[src/rtl/pipe_stage_reg.sv]
// Handshaked pipeline-stage register: main + skid entry, synchronous flush,
// registered occupancy and a saturating stall-cycle counter.
module pipe_stage_reg #(
    parameter int PC_BITS   = 32,
    parameter int IR_BITS   = 32,
    parameter int CTRL_BITS = 16,
    parameter int DATA_BITS = 32,
    parameter int NUM_DATA  = 3,
    parameter int CNT_BITS  = 16
) (
    input  logic                          clk,
    input  logic                          rst,
    input  logic                          flush,
    input  logic                          in_valid,
    output logic                          in_ready,
    input  logic [PC_BITS-1:0]            in_pc,
    input  logic [IR_BITS-1:0]            in_ir,
    input  logic [CTRL_BITS-1:0]          in_ctrl,
    input  logic [NUM_DATA*DATA_BITS-1:0] in_data,
    output logic                          out_valid,
    input  logic                          out_ready,
    output logic [PC_BITS-1:0]            out_pc,
    output logic [IR_BITS-1:0]            out_ir,
    output logic [CTRL_BITS-1:0]          out_ctrl,
    output logic [NUM_DATA*DATA_BITS-1:0] out_data,
    output logic [1:0]                    occupancy,
    output logic [CNT_BITS-1:0]           stall_cnt
);

    localparam int DW = NUM_DATA * DATA_BITS;
    localparam int PW = PC_BITS + IR_BITS + CTRL_BITS + DW;

    logic [PW-1:0]       in_payload;
    logic [PW-1:0]       main_q, main_d;
    logic [PW-1:0]       skid_q, skid_d;
    logic                main_valid_q, main_valid_d;
    logic                skid_valid_q, skid_valid_d;
    logic [1:0]          occ_q;
    logic [CNT_BITS-1:0] stall_q;
    logic                accept;
    logic                main_free;
    logic                stalled;

    // Lanes travel as one opaque vector, so bit order is untouched for any NUM_DATA.
    assign in_payload = {in_pc, in_ir, in_ctrl, in_data};

    // Ready depends only on the skid flag, never on out_ready.
    assign in_ready  = ~skid_valid_q;
    assign accept    = in_valid & ~skid_valid_q;
    assign main_free = ~main_valid_q | out_ready;
    assign stalled   = main_valid_q & ~out_ready;

    // NOTE: every signal gets a default first, so no path through this block infers a latch.
    always_comb begin
        main_d       = main_q;
        main_valid_d = main_valid_q;
        skid_d       = skid_q;
        skid_valid_d = skid_valid_q;
        if (main_free) begin
            if (skid_valid_q) begin
                main_d       = skid_q;
                main_valid_d = 1'b1;
                skid_valid_d = accept;
                skid_d       = accept ? in_payload : '0;
            end else if (accept) begin
                main_d       = in_payload;
                main_valid_d = 1'b1;
            end else begin
                // Vacated entries are zeroed so the outputs read as a clean bubble.
                main_d       = '0;
                main_valid_d = 1'b0;
            end
        end else if (accept) begin
            skid_d       = in_payload;
            skid_valid_d = 1'b1;
        end
    end

    // NOTE: sequential state uses non-blocking assignments so all registers update together.
    always_ff @(posedge clk) begin
        if (rst || flush) begin
            main_q       <= '0;
            skid_q       <= '0;
            main_valid_q <= 1'b0;
            skid_valid_q <= 1'b0;
            occ_q        <= 2'd0;
            if (rst) begin
                stall_q <= '0;
            end
        end else begin
            main_q       <= main_d;
            skid_q       <= skid_d;
            main_valid_q <= main_valid_d;
            skid_valid_q <= skid_valid_d;
            occ_q        <= {1'b0, main_valid_d} + {1'b0, skid_valid_d};
            if (stalled && (stall_q != '1)) begin
                stall_q <= stall_q + CNT_BITS'(1);
            end
        end
    end

    assign out_valid = main_valid_q;
    assign {out_pc, out_ir, out_ctrl, out_data} = main_q;
    assign occupancy = occ_q;
    assign stall_cnt = stall_q;

endmodule

[config.mk]
export PLATFORM = ihp-sg13g2
export DESIGN_NAME = pipe_stage_reg
export DESIGN_NICKNAME = d
export VERILOG_FILES = /design/src/rtl/pipe_stage_reg.sv
export SDC_FILE = /design/constraint.sdc
export NUM_CORES = 1
export LEC_CHECK = 0
export ABC_AREA = 0
export BUFFER_PORTS_ARGS = -buffer_cell sg13g2_buf_2
export CORE_MARGIN = 25
export CORE_UTILIZATION = 40
export DETAILED_ROUTE_END_ITERATION = 16
export GPL_TIMING_DRIVEN = 1
export PLACE_DENSITY = 0.67
export SLEW_MARGIN = 0
export SYNTH_ARGS = -nofsm -noshare
export SYNTH_HDL_FRONTEND = slang
export SYNTH_SLANG_ARGS = --single-unit
[constraint.sdc]
create_clock -name clk -period 3.05 [get_ports clk]
set_clock_uncertainty 0.05 [all_clocks]
set_input_delay 0.1525 -clock clk [delete_from_list [all_inputs] [get_ports clk]]
set_output_delay 0.1525 -clock clk [all_outputs]
set_load 0.03 [all_outputs]
==> results of run 1 <==
through the flow:
step / power [W] / area (um2) / setup slack (ns) / hold WS (ns)
2_1_floorplan: 0.00717 / 34400 / 1.83 / 0.221
3_3_place_gp: 0.00739 / 38000 / 1.16 / 0.233
3_5_place_dp: 0.00739 / 38000 / 1.11 / 0.240
4_1_cts: 0.0116 / 40600 / 1.08 / 0.0260
5_1_grt: 0.0119 / 40600 / 0.893 / 0.0662
6_report: 0.0116 / 40600 / 1.09 / 0.0793
cell usage after synthesis (all sizes together):
master,number,share of area [%]
a21oi,186,5.4
or4,1,0.052
a21o,1,0.040
nand3,5,0.14
nor4,9,0.41
tiehi,1,0.023
and4,2,0.092
and2,1,0.029
buf,168,5.2
xnor2,1,0.046
dfrbpq,371,57
inv,8,0.14
nand2b,177,5.1
nand2,356,8.2
mux2,7,0.40
nor2b,185,5.3
a22oi,176,6.0
nor3,9,0.28
a221oi,1,0.046
nor2,14,0.34
nand4,5,0.17
or3,1,0.040
o21ai,182,5.2
metal layers:
layer / vias up / wire length (um) / track usage, %
Metal5: - / 0 / 0
Metal4: 0 / 1560 / 0.191
Metal3: 222 / 34000 / 14.3
Metal2: 6730 / 37800 / 20.0
Metal1: 8051 / - / -
final cells by class:
| type | count | share of cell area (%) |
|---|---|---|
| Tie cell | 371 | 6.63 |
| Clock buffer | 58 | 6.47 |
| Timing Repair Buffer | 628 | 13.0 |
| Inverter | 8 | 0.107 |
| Sequential cell | 371 | 44.7 |
| Multi-Input combinational cell | 1319 | 29.0 |
state kept, by name (all words and copies together), names as in the netlist:
signal and cells:
skid_q 176, occupancy 1, main_q 176, skid_valid_q 1, stall_cnt 16, out_valid 1
placed cells by master, fill, tap and decap left out, types with 8 or more instances in the layout:
master      n
nor3_1      8
nor2_1     12
tiehi     371
a21oi_1   184
nand2b_1  177
a22oi_1   176
o21ai_1   182
inv_1       8
dfrbpq_1  371
buf_1     242
buf_2     383
nor2b_1   184
nand2_1   356
buf_16     58
cells by family (layout without fill, tap and decap cells):
group,after synthesis,count (layout),synth area share [%]
and+or+nand+nor,765,765,20.1
xor gates and xnor gates,1,1,0.0458
AOI/OAI and AO/OA,546,546,16.7
DFF,371,371,57.4
buffers and inverters,176,694,5.33
muxes,7,7,0.401
other,1,371,0.0229
how the worst min path moves through the flow:
stage	start	endpoint	slack [ns]	depth (start not counted)
global placement	skid_q[170]$_SDFFE_PP0P_	skid_q[170]$_SDFFE_PP0P_	0.23	2
global route	in_valid	out_valid$_SDFF_PP0_	0.07	3
floorplan	skid_q[175]$_SDFFE_PP0P_	skid_q[175]$_SDFFE_PP0P_	0.22	2
finish	rst	stall_cnt[2]$_SDFFCE_PP0P_	0.08	4
CTS	rst	stall_cnt[2]$_SDFFCE_PP0P_	0.03	4
detailed placement	skid_q[137]$_SDFFE_PP0P_	skid_q[137]$_SDFFE_PP0P_	0.24	2
worst min-delay path, delay by kind of cell:
family | cells | cell delay [ns]
buffers and inverters | 2 | 0.13
AOI/OAI and AO/OA | 2 | 0.09
power groups by stage:
| stage | Sequential, W | Combinational, W | Clock (W) |
|---|---|---|---|
| CTS | 0.00671 | 0.000631 | 0.00427 |
| detailed placement | 0.00677 | 0.000628 | 0 |
| floorplan | 0.00681 | 0.000354 | 0 |
| global route | 0.00672 | 0.000697 | 0.00445 |
| global placement | 0.00676 | 0.000625 | 0 |
| finish | 0.00671 | 0.000635 | 0.00421 |
==> impl_metrics.csv, run 1 <==
group,metric,value,unit
outcome,outcome,"complete, no violations",
cts,post_cts_resized,0,
timing,finalSetupViolCount,0,
grt,overflow,0,
synthesis,synth_seq_cells,371,
power_and_ir_drop,pwr-share-comb,5.5,%
grt,antenna_found_initial,0,
cts,postCtsSetupBuffers,0,
layout,fill_cells,4509,
critical_path,crit_path_end,"main_q[64]$_SDFFE_PP0P_",
grt,track_usage,8.49,%
placed_design,io_buffers,376,
critical_path,path_cells,"buf_1, buf_1, buf_1, buf_1, buf_1, buf_1, a22oi_1, o21ai_1, nor2b_1",
cts,clock_path_buffers,3,
critical_path,arrival,2.06,ns
power_and_ir_drop,switchingPower,0.00184,W
synthesis,syn-cell-area,0.0317,mm2
timing,tightest_slew,0.640,ns
critical_path,critPathTopFamily,"buffers and inverters",
synthesis,synth_cells,1867,
layout,final_cells,2755,
synthesis,syn_avg_cell_area,17.0,um2
floorplanning,dieArea,0.110,mm2
cts,cts_root_buf,"buf_16",
critical_path,path_buf_inv,6,
critical_path,cp-startpoint,"skid_valid_q$_SDFF_PP0_",
floorplanning,std_cell_rows,74,
layout,fin_util,51.7,%
layout,regArea,0.0182,mm2
critical_path,ff2ff_path_depth,9,
cts,cts_max_level,3,
cts,numCtsBuffers,56,
power_and_ir_drop,power_frac_seq,58.1,%
grt,grt_first_pass_wirelength,111,mm
critical_path,crit_fanout,8,
floorplanning,tap_cells,0,
floorplanning,dieHeight,331,um
critical_path,startpoint_type,"flip-flop",
power_and_ir_drop,swShare,15.9,%
layout,nNetsFinal,2936,
placed_design,dpl.hpwl,59.1,mm
power_and_ir_drop,internal_power,0.00971,W
cts,cts.sink_count,371,
critical_path,cp-end-kind,"flip-flop",
placed_design,dp.cells,2697,
cts,cts_tree,"built",
run,drv_cap,0,
timing,period_minus_slack,1.96,ns
routing,drc,0,
layout,drive_above_1_share,16.5,%
synthesis,yosys_warnings,1,
power_and_ir_drop,ir_worst_vdd,5.99,mV
timing,hold_violations,0,
min_path,hp-class,"in2reg",
cts,clk_latency,0.28,ns
layout,n_antenna_cell,0,
critical_path,slowest_delay,0.23,ns
critical_path,criticalPathCategory,"reg2reg",
synthesis,ys_seq_area_share,57.4,%
routing,wl_per_cell,26.6,um
floorplanning,io_pins,377,
critical_path,reg2reg_to,"main_q[64]$_SDFFE_PP0P_",
critical_path,crit_top_cell,"buf_1",
critical_path,reg2reg_from,"skid_valid_q$_SDFF_PP0_",
layout,area_growth,28.3,%
timing,post-route-period-util,64.1,%
timing,slew_headroom,74.5,%
layout,multi_input_comb_area,0.0118,mm2
timing,fin_tns_setup,0,ns
timing,rsz0062_at_grt,"false",
power_and_ir_drop,clkPwrFrac,36.4,%
routing,drtIter0Drc,774,
floorplanning,start_util,40.3,%
cts,postCtsHoldBufs,0,
timing,drv_slew,0,
power_and_ir_drop,p_per_area,284,mW/mm2
floorplanning,core_area,0.0785,mm2
floorplanning,die_w,331,um
routing,vias,15000,
grt,grt_max_degree,9,
critical_path,path_depth,9,
power_and_ir_drop,p_leak,2580,nW
routing,totalWireLength,73.4,mm
synthesis,ys_types,31,
grt,grt_pass1_vias,15800,
timing,fmax,511,MHz
critical_path,cp_data_required_time,3.15,ns
timing,drv_fanout,0,
routing,firstDrtPassIters,4,
critical_path,crit_slowest_cell,"buf_1",
routing,viasPerCell,5.45,
cts,clkTransAtPathRegs,0.02,ns
routing,drtAntennaViolNets,0,
critical_path,rrSetupSlack,1.09,ns
placed_design,routabilityCongestion,0.568,
No activity file was read; power rests on OpenSTA's default activity.
==> run 2: changes to the inputs <==
--- a/config.mk
+++ b/config.mk
@@ -11,7 +11,7 @@
 export CORE_UTILIZATION = 40
 export DETAILED_ROUTE_END_ITERATION = 16
 export GPL_TIMING_DRIVEN = 1
-export PLACE_DENSITY = 0.67
+export PLACE_DENSITY = 0.7
 export SLEW_MARGIN = 0
 export SYNTH_ARGS = -nofsm -noshare
 export SYNTH_HDL_FRONTEND = slang
==> constraint.sdc (replaced) <==
create_clock -name clk -period 1.79 [get_ports clk]
set_clock_uncertainty 0.05 [all_clocks]
set_input_delay 0.0895 -clock clk [delete_from_list [all_inputs] [get_ports clk]]
set_output_delay 0.0895 -clock clk [all_outputs]
set_load 0.03 [all_outputs]
==> impl_metrics.csv, run 2 (same netlist as run 1, synthesis figures left out) <==
group,metric,value,unit
outcome,outcome,"complete, no violations",
layout,nNetsFinal,2961,
critical_path,crit_fanout,6,
cts,cts.sink_count,371,
grt,grt_max_degree,9,
critical_path,slowest_delay,0.37,ns
run,drv_cap,0,
cts,clkTransAtPathRegs,0.02,ns
floorplanning,start_util,40.3,%
routing,vias,15200,
power_and_ir_drop,p_per_area,481,mW/mm2
power_and_ir_drop,p_leak,2570,nW
timing,slew_headroom,84.1,%
critical_path,arrival,1.69,ns
routing,metal2Wirelength,38.5,mm
routing,metal3_length,34.3,mm
routing,metal4RoutedLength,1.61,mm
critical_path,cp_data_required_time,1.90,ns
grt,overflow,0,
cts,postCtsSetupBuffers,0,
cts,clk_latency,0.28,ns
cts,cts_max_level,3,
floorplanning,dieArea,0.110,mm2
layout,final_cell_mix,"buf_2, dfrbpq_1, tiehi, nand2_1, buf_1",
critical_path,path_buf_inv,2,
routing,viasPerCell,5.45,
floorplanning,io_pins,377,
placed_design,routabilityCongestion,0.579,
timing,drv_slew,0,
grt,track_usage,8.61,%
floorplanning,dieHeight,331,um
layout,layout_commonest_cell,"buf_2",
timing,finalSetupViolCount,0,
timing,fmax,633,MHz
critical_path,path_cells,"nand3_1, buf_1, nor4_1, a21oi_1, nor2_1, dlygate4sd3_1",
layout,n_antenna_cell,0,
cts,post_cts_resized,0,
routing,drc,0,
routing,wl_per_cell,26.8,um
timing,tightest_slew,0.398,ns
critical_path,criticalPathCategory,"reg2reg",
placed_design,place_area,0.0383,mm2
placed_design,dpl.hpwl,60.5,mm
critical_path,crit_slowest_cell,"dlygate4sd3_1",
cts,cts_root_buf,"buf_16",
timing,drv_fanout,0,
critical_path,startpoint_type,"flip-flop",
timing,period_minus_slack,1.58,ns
critical_path,cp-end-kind,"flip-flop",
routing,drtIter0Drc,798,
routing,firstDrtPassIters,4,
min_path,hp-class,"in2reg",
floorplanning,tap_cells,0,
floorplanning,die_w,331,um
routing,drtAntennaViolNets,0,
floorplanning,core_area,0.0785,mm2
cts,clock_path_buffers,3,
timing,fin_tns_setup,0,ns
grt,antenna_found_initial,0,
layout,area_growth,29.3,%
grt,grt_first_pass_wirelength,112,mm
timing,rsz0062_at_grt,"false",
critical_path,critPathTopFamily,"buffers and inverters",
timing,post-route-period-util,88.3,%
power_and_ir_drop,p_total,0.0197,W
layout,drive_above_1_share,17.2,%
cts,cts_tree,"built",
routing,totalWireLength,74.4,mm
grt,grt_pass1_vias,15700,
floorplanning,std_cell_rows,74,
layout,fill_cells,4457,
power_and_ir_drop,ir_worst_vdd,8.84,mV
layout,stdcell_area,0.0410,mm2
placed_design,io_buffers,376,
timing,hold_violations,0,
cts,postCtsHoldBufs,3,
cts,numCtsBuffers,56,
[run 2: changes by cell type in the layout (fill, tap and decap cells not counted)]
cell / before / now
buf_2: 383 / 399
buf_4: 1 / 6
buf_8: 2 / 5
dlygate4sd3_1: 0 / 3
buf_1: 242 / 240
[run 2: area by class of cell]
| class | count | area (um2) | share of cell area [%] |
|---|---|---|---|
| Clock buffer | 58 | 2630 | 6.42 |
| Inverter | 8 | 43.5 | 0.106 |
| Multi-Input combinational cell | 1319 | 11800 | 28.8 |
| Sequential cell | 371 | 18200 | 44.4 |
| Tie cell | 371 | 2690 | 6.57 |
| Timing Repair Buffer | 653 | 5620 | 13.7 |
[run 2: per-stage QoR]
stage	util (%)	setup slack, ns	cells	hold WS [ns]
CTS	52.1	0.193	2780	0.00822
floorplan	-	0.573	2237	0.192
finish	52.1	0.210	2780	0.0696
global placement	48.7	0.323	2719	0.232
detailed placement	48.7	0.269	2719	0.237
global route	52.1	0.105	2780	0.0162
[run 2: worst min-delay path, stage by stage]
cell and delay [ns]:
buf_2 0.06, a22oi_1 0.08, o21ai_1 0.07, nor2b_1 0.07
[run 2: worst paths after layout]
check                                  start                           to  slack, ns  cells after the start
setup / recovery  stall_cnt[5]$_SDFFCE_PP0P_  stall_cnt[15]$_SDFFCE_PP0P_       0.21                      6
setup reg to reg  stall_cnt[5]$_SDFFCE_PP0P_  stall_cnt[15]$_SDFFCE_PP0P_       0.21                      6
hold reg to reg     skid_q[154]$_SDFFE_PP0P_     skid_q[154]$_SDFFE_PP0P_       0.24                      2
hold / removal                     in_pc[10]     main_q[154]$_SDFFE_PP0P_       0.07                      4
[run 2: power by group]
group	internal (W)	switching [W]
clock network	0.00471	0.00245
registers	0.0114	0.0000470
logic	0.000463	0.000632
total	0.0166	0.00313
[run 2: per-layer routing]
layer	part of all wire, %	track usage, %
Metal2	52	20.7
Metal3	46	14.3
Metal4	2.2	0.0534
Metal5	0	0
==> run 3: changes to the inputs <==
--- a/config.mk
+++ b/config.mk
@@ -9,6 +9,7 @@
 export BUFFER_PORTS_ARGS = -buffer_cell sg13g2_buf_2
 export CORE_MARGIN = 25
 export CORE_UTILIZATION = 40
+export CTS_BUF_LIST = sg13g2_buf_8
 export DETAILED_ROUTE_END_ITERATION = 16
 export GPL_TIMING_DRIVEN = 1
 export PLACE_DENSITY = 0.7
==> impl_metrics.csv, run 3 (same netlist as run 1, synthesis figures left out) <==
group,metric,value,unit
outcome,outcome,"complete, no violations",
cts,cts_root_buf,"buf_8",
timing,drv_fanout,0,
grt,grt_first_pass_wirelength,113,mm
min_path,hold_depth,4,
layout,drive_above_1_share,17.0,%
cts,post_cts_resized,0,
critical_path,rrSetupSlack,0.20,ns
cts,cts_tree,"built",
cts,clock_path_buffers,3,
timing,fmax,629,MHz
power_and_ir_drop,p_per_area,422,mW/mm2
grt,grt_max_degree,9,
grt,overflow,0,
critical_path,cp_data_required_time,1.93,ns
cts,postCtsSetupBuffers,0,
cts,cts_max_level,3,
placed_design,dpl.hpwl,60.5,mm
layout,nNetsFinal,2996,
timing,hold_violations,0,
floorplanning,std_cell_rows,74,
layout,n_antenna_cell,0,
timing,tightest_slew,0.399,ns
power_and_ir_drop,p_leak,2590,nW
layout,fin_util,51.3,%
floorplanning,dieArea,0.110,mm2
power_and_ir_drop,p_total,0.0170,W
cts,numCtsBuffers,56,
min_path,hp-class,"in2reg",
grt,antenna_found_initial,0,
timing,finalSetupViolCount,0,
critical_path,crit_fanout,6,
layout,final_cells,2818,
layout,area_growth,27.1,%
floorplanning,dieHeight,331,um
layout,layout_commonest_cell,"buf_2",
routing,totalWireLength,74.7,mm
timing,hold_slack,0.0429,ns
cts,cts.sink_count,371,
routing,drtIter0Drc,725,
grt,grt_pass1_vias,15800,
min_path,worstHoldStart,"in_data[32]",
floorplanning,io_pins,377,
critical_path,ff2ff_path_depth,6,
power_and_ir_drop,power_frac_seq,67.1,%
timing,rsz0062_at_grt,"false",
critical_path,reg2reg_from,"stall_cnt[5]$_SDFFCE_PP0P_",
routing,vias,15400,
timing,fin_tns_setup,0,ns
placed_design,routabilityCongestion,0.579,
routing,firstDrtPassIters,5,
timing,drv_slew,0,
floorplanning,core_area,0.0785,mm2
power_and_ir_drop,internal_power,0.0142,W
layout,final_cell_mix,"buf_2, dfrbpq_1, tiehi, nand2_1, buf_1",
critical_path,criticalPathCategory,"reg2reg",
critical_path,reg2reg_to,"stall_cnt[15]$_SDFFCE_PP0P_",
placed_design,io_buffers,376,
critical_path,arrival,1.73,ns
run,drv_cap,0,
placed_design,dp.cells,2719,
power_and_ir_drop,ir_worst_vdd,9.18,mV
floorplanning,tap_cells,0,
critical_path,cp-end-kind,"flip-flop",
critical_path,startpoint_type,"flip-flop",
floorplanning,die_w,331,um
power_and_ir_drop,swShare,16.3,%
cts,clk_latency,0.31,ns
timing,post-route-period-util,88.9,%
power_and_ir_drop,pwr-share-comb,6.7,%
min_path,whs_endpoint,"main_q[32]$_SDFFE_PP0P_",
timing,slew_headroom,84.1,%
power_and_ir_drop,clkPwrFrac,26.2,%
routing,wl_per_cell,26.5,um
timing,period_minus_slack,1.59,ns
cts,clkTransAtPathRegs,0.03,ns
routing,drtAntennaViolNets,0,
cts,postCtsHoldBufs,37,
grt,track_usage,8.63,%
routing,viasPerCell,5.45,
routing,drc,0,
floorplanning,start_util,40.3,%
power_and_ir_drop,switchingPower,0.00278,W
==> run 3: cell count changes in the layout (fill, tap and decap cells not counted) <==
| cell | before | now |
|---|---|---|
| buf_16 | 58 | 0 |
| buf_8 | 5 | 62 |
| dlygate4sd3_1 | 3 | 38 |
| inv_1 | 8 | 11 |
| inv_2 | 0 | 1 |
==> run 3: layout make-up <==
type / count / area, um2
Clock buffer: 57 / 1340
Clock inverter: 4 / 23.6
Fill cell: 4515 / 38300
Inverter: 8 / 43.5
Multi-Input combinational cell: 1319 / 11800
Sequential cell: 371 / 18200
Tie cell: 371 / 2690
Timing Repair Buffer: 688 / 6190
==> run 3: critical path, stage by stage, from the launching register on <==
cell and delay (ns):
dfrbpq_1 0.24, nand3_1 0.28, buf_1 0.19, nor4_1 0.17, a21oi_1 0.10, nor2_1 0.06, dlygate4sd3_1 0.37
==> run 3: worst max-delay path by stage <==
stage,endpoint,slack [ns],depth (start not counted),from
floorplan,stall_cnt[8]$_SDFFCE_PP0P_,0.57,5,stall_cnt[1]$_SDFFCE_PP0P_
global route,occupancy[1],0.07,5,skid_valid_q$_SDFF_PP0_
CTS,occupancy[1],0.16,5,skid_valid_q$_SDFF_PP0_
global placement,skid_q[116]$_SDFFE_PP0P_,0.32,7,skid_valid_q$_SDFF_PP0_
detailed placement,main_q[155]$_SDFFE_PP0P_,0.27,7,out_valid$_SDFF_PP0_
finish,stall_cnt[15]$_SDFFCE_PP0P_,0.20,6,stall_cnt[5]$_SDFFCE_PP0P_
==> run 3: power by group through the flow <==
stage	registers, W	logic, W	clock network, W
finish	0.0114	0.00114	0.00445
global route	0.0114	0.00125	0.00483
CTS	0.0114	0.00113	0.00452
detailed placement	0.0115	0.00108	0
global placement	0.0115	0.00107	0
floorplan	0.0116	0.000604	0
==> run 3: through the flow <==
stage | setup WS, ns | cell area, um2
after detailed placement | 0.269 | 38300
final | 0.199 | 40300
after CTS | 0.162 | 40300
after global placement | 0.323 | 38300
after global routing | 0.0702 | 40300
after floorplan | 0.573 | 34400
==> run 3: per-layer routing <==
metal | share of wire, % | vias to the layer above | track usage (%) | wire [um]
Metal3 | 46 | 299 | 14.3 | 34300
Metal5 | 0.017 | - | 0 | 13
Metal2 | 51 | 6887 | 20.7 | 38400
Metal1 | - | 8172 | - | -
Metal4 | 2.6 | 4 | 0.0534 | 1970
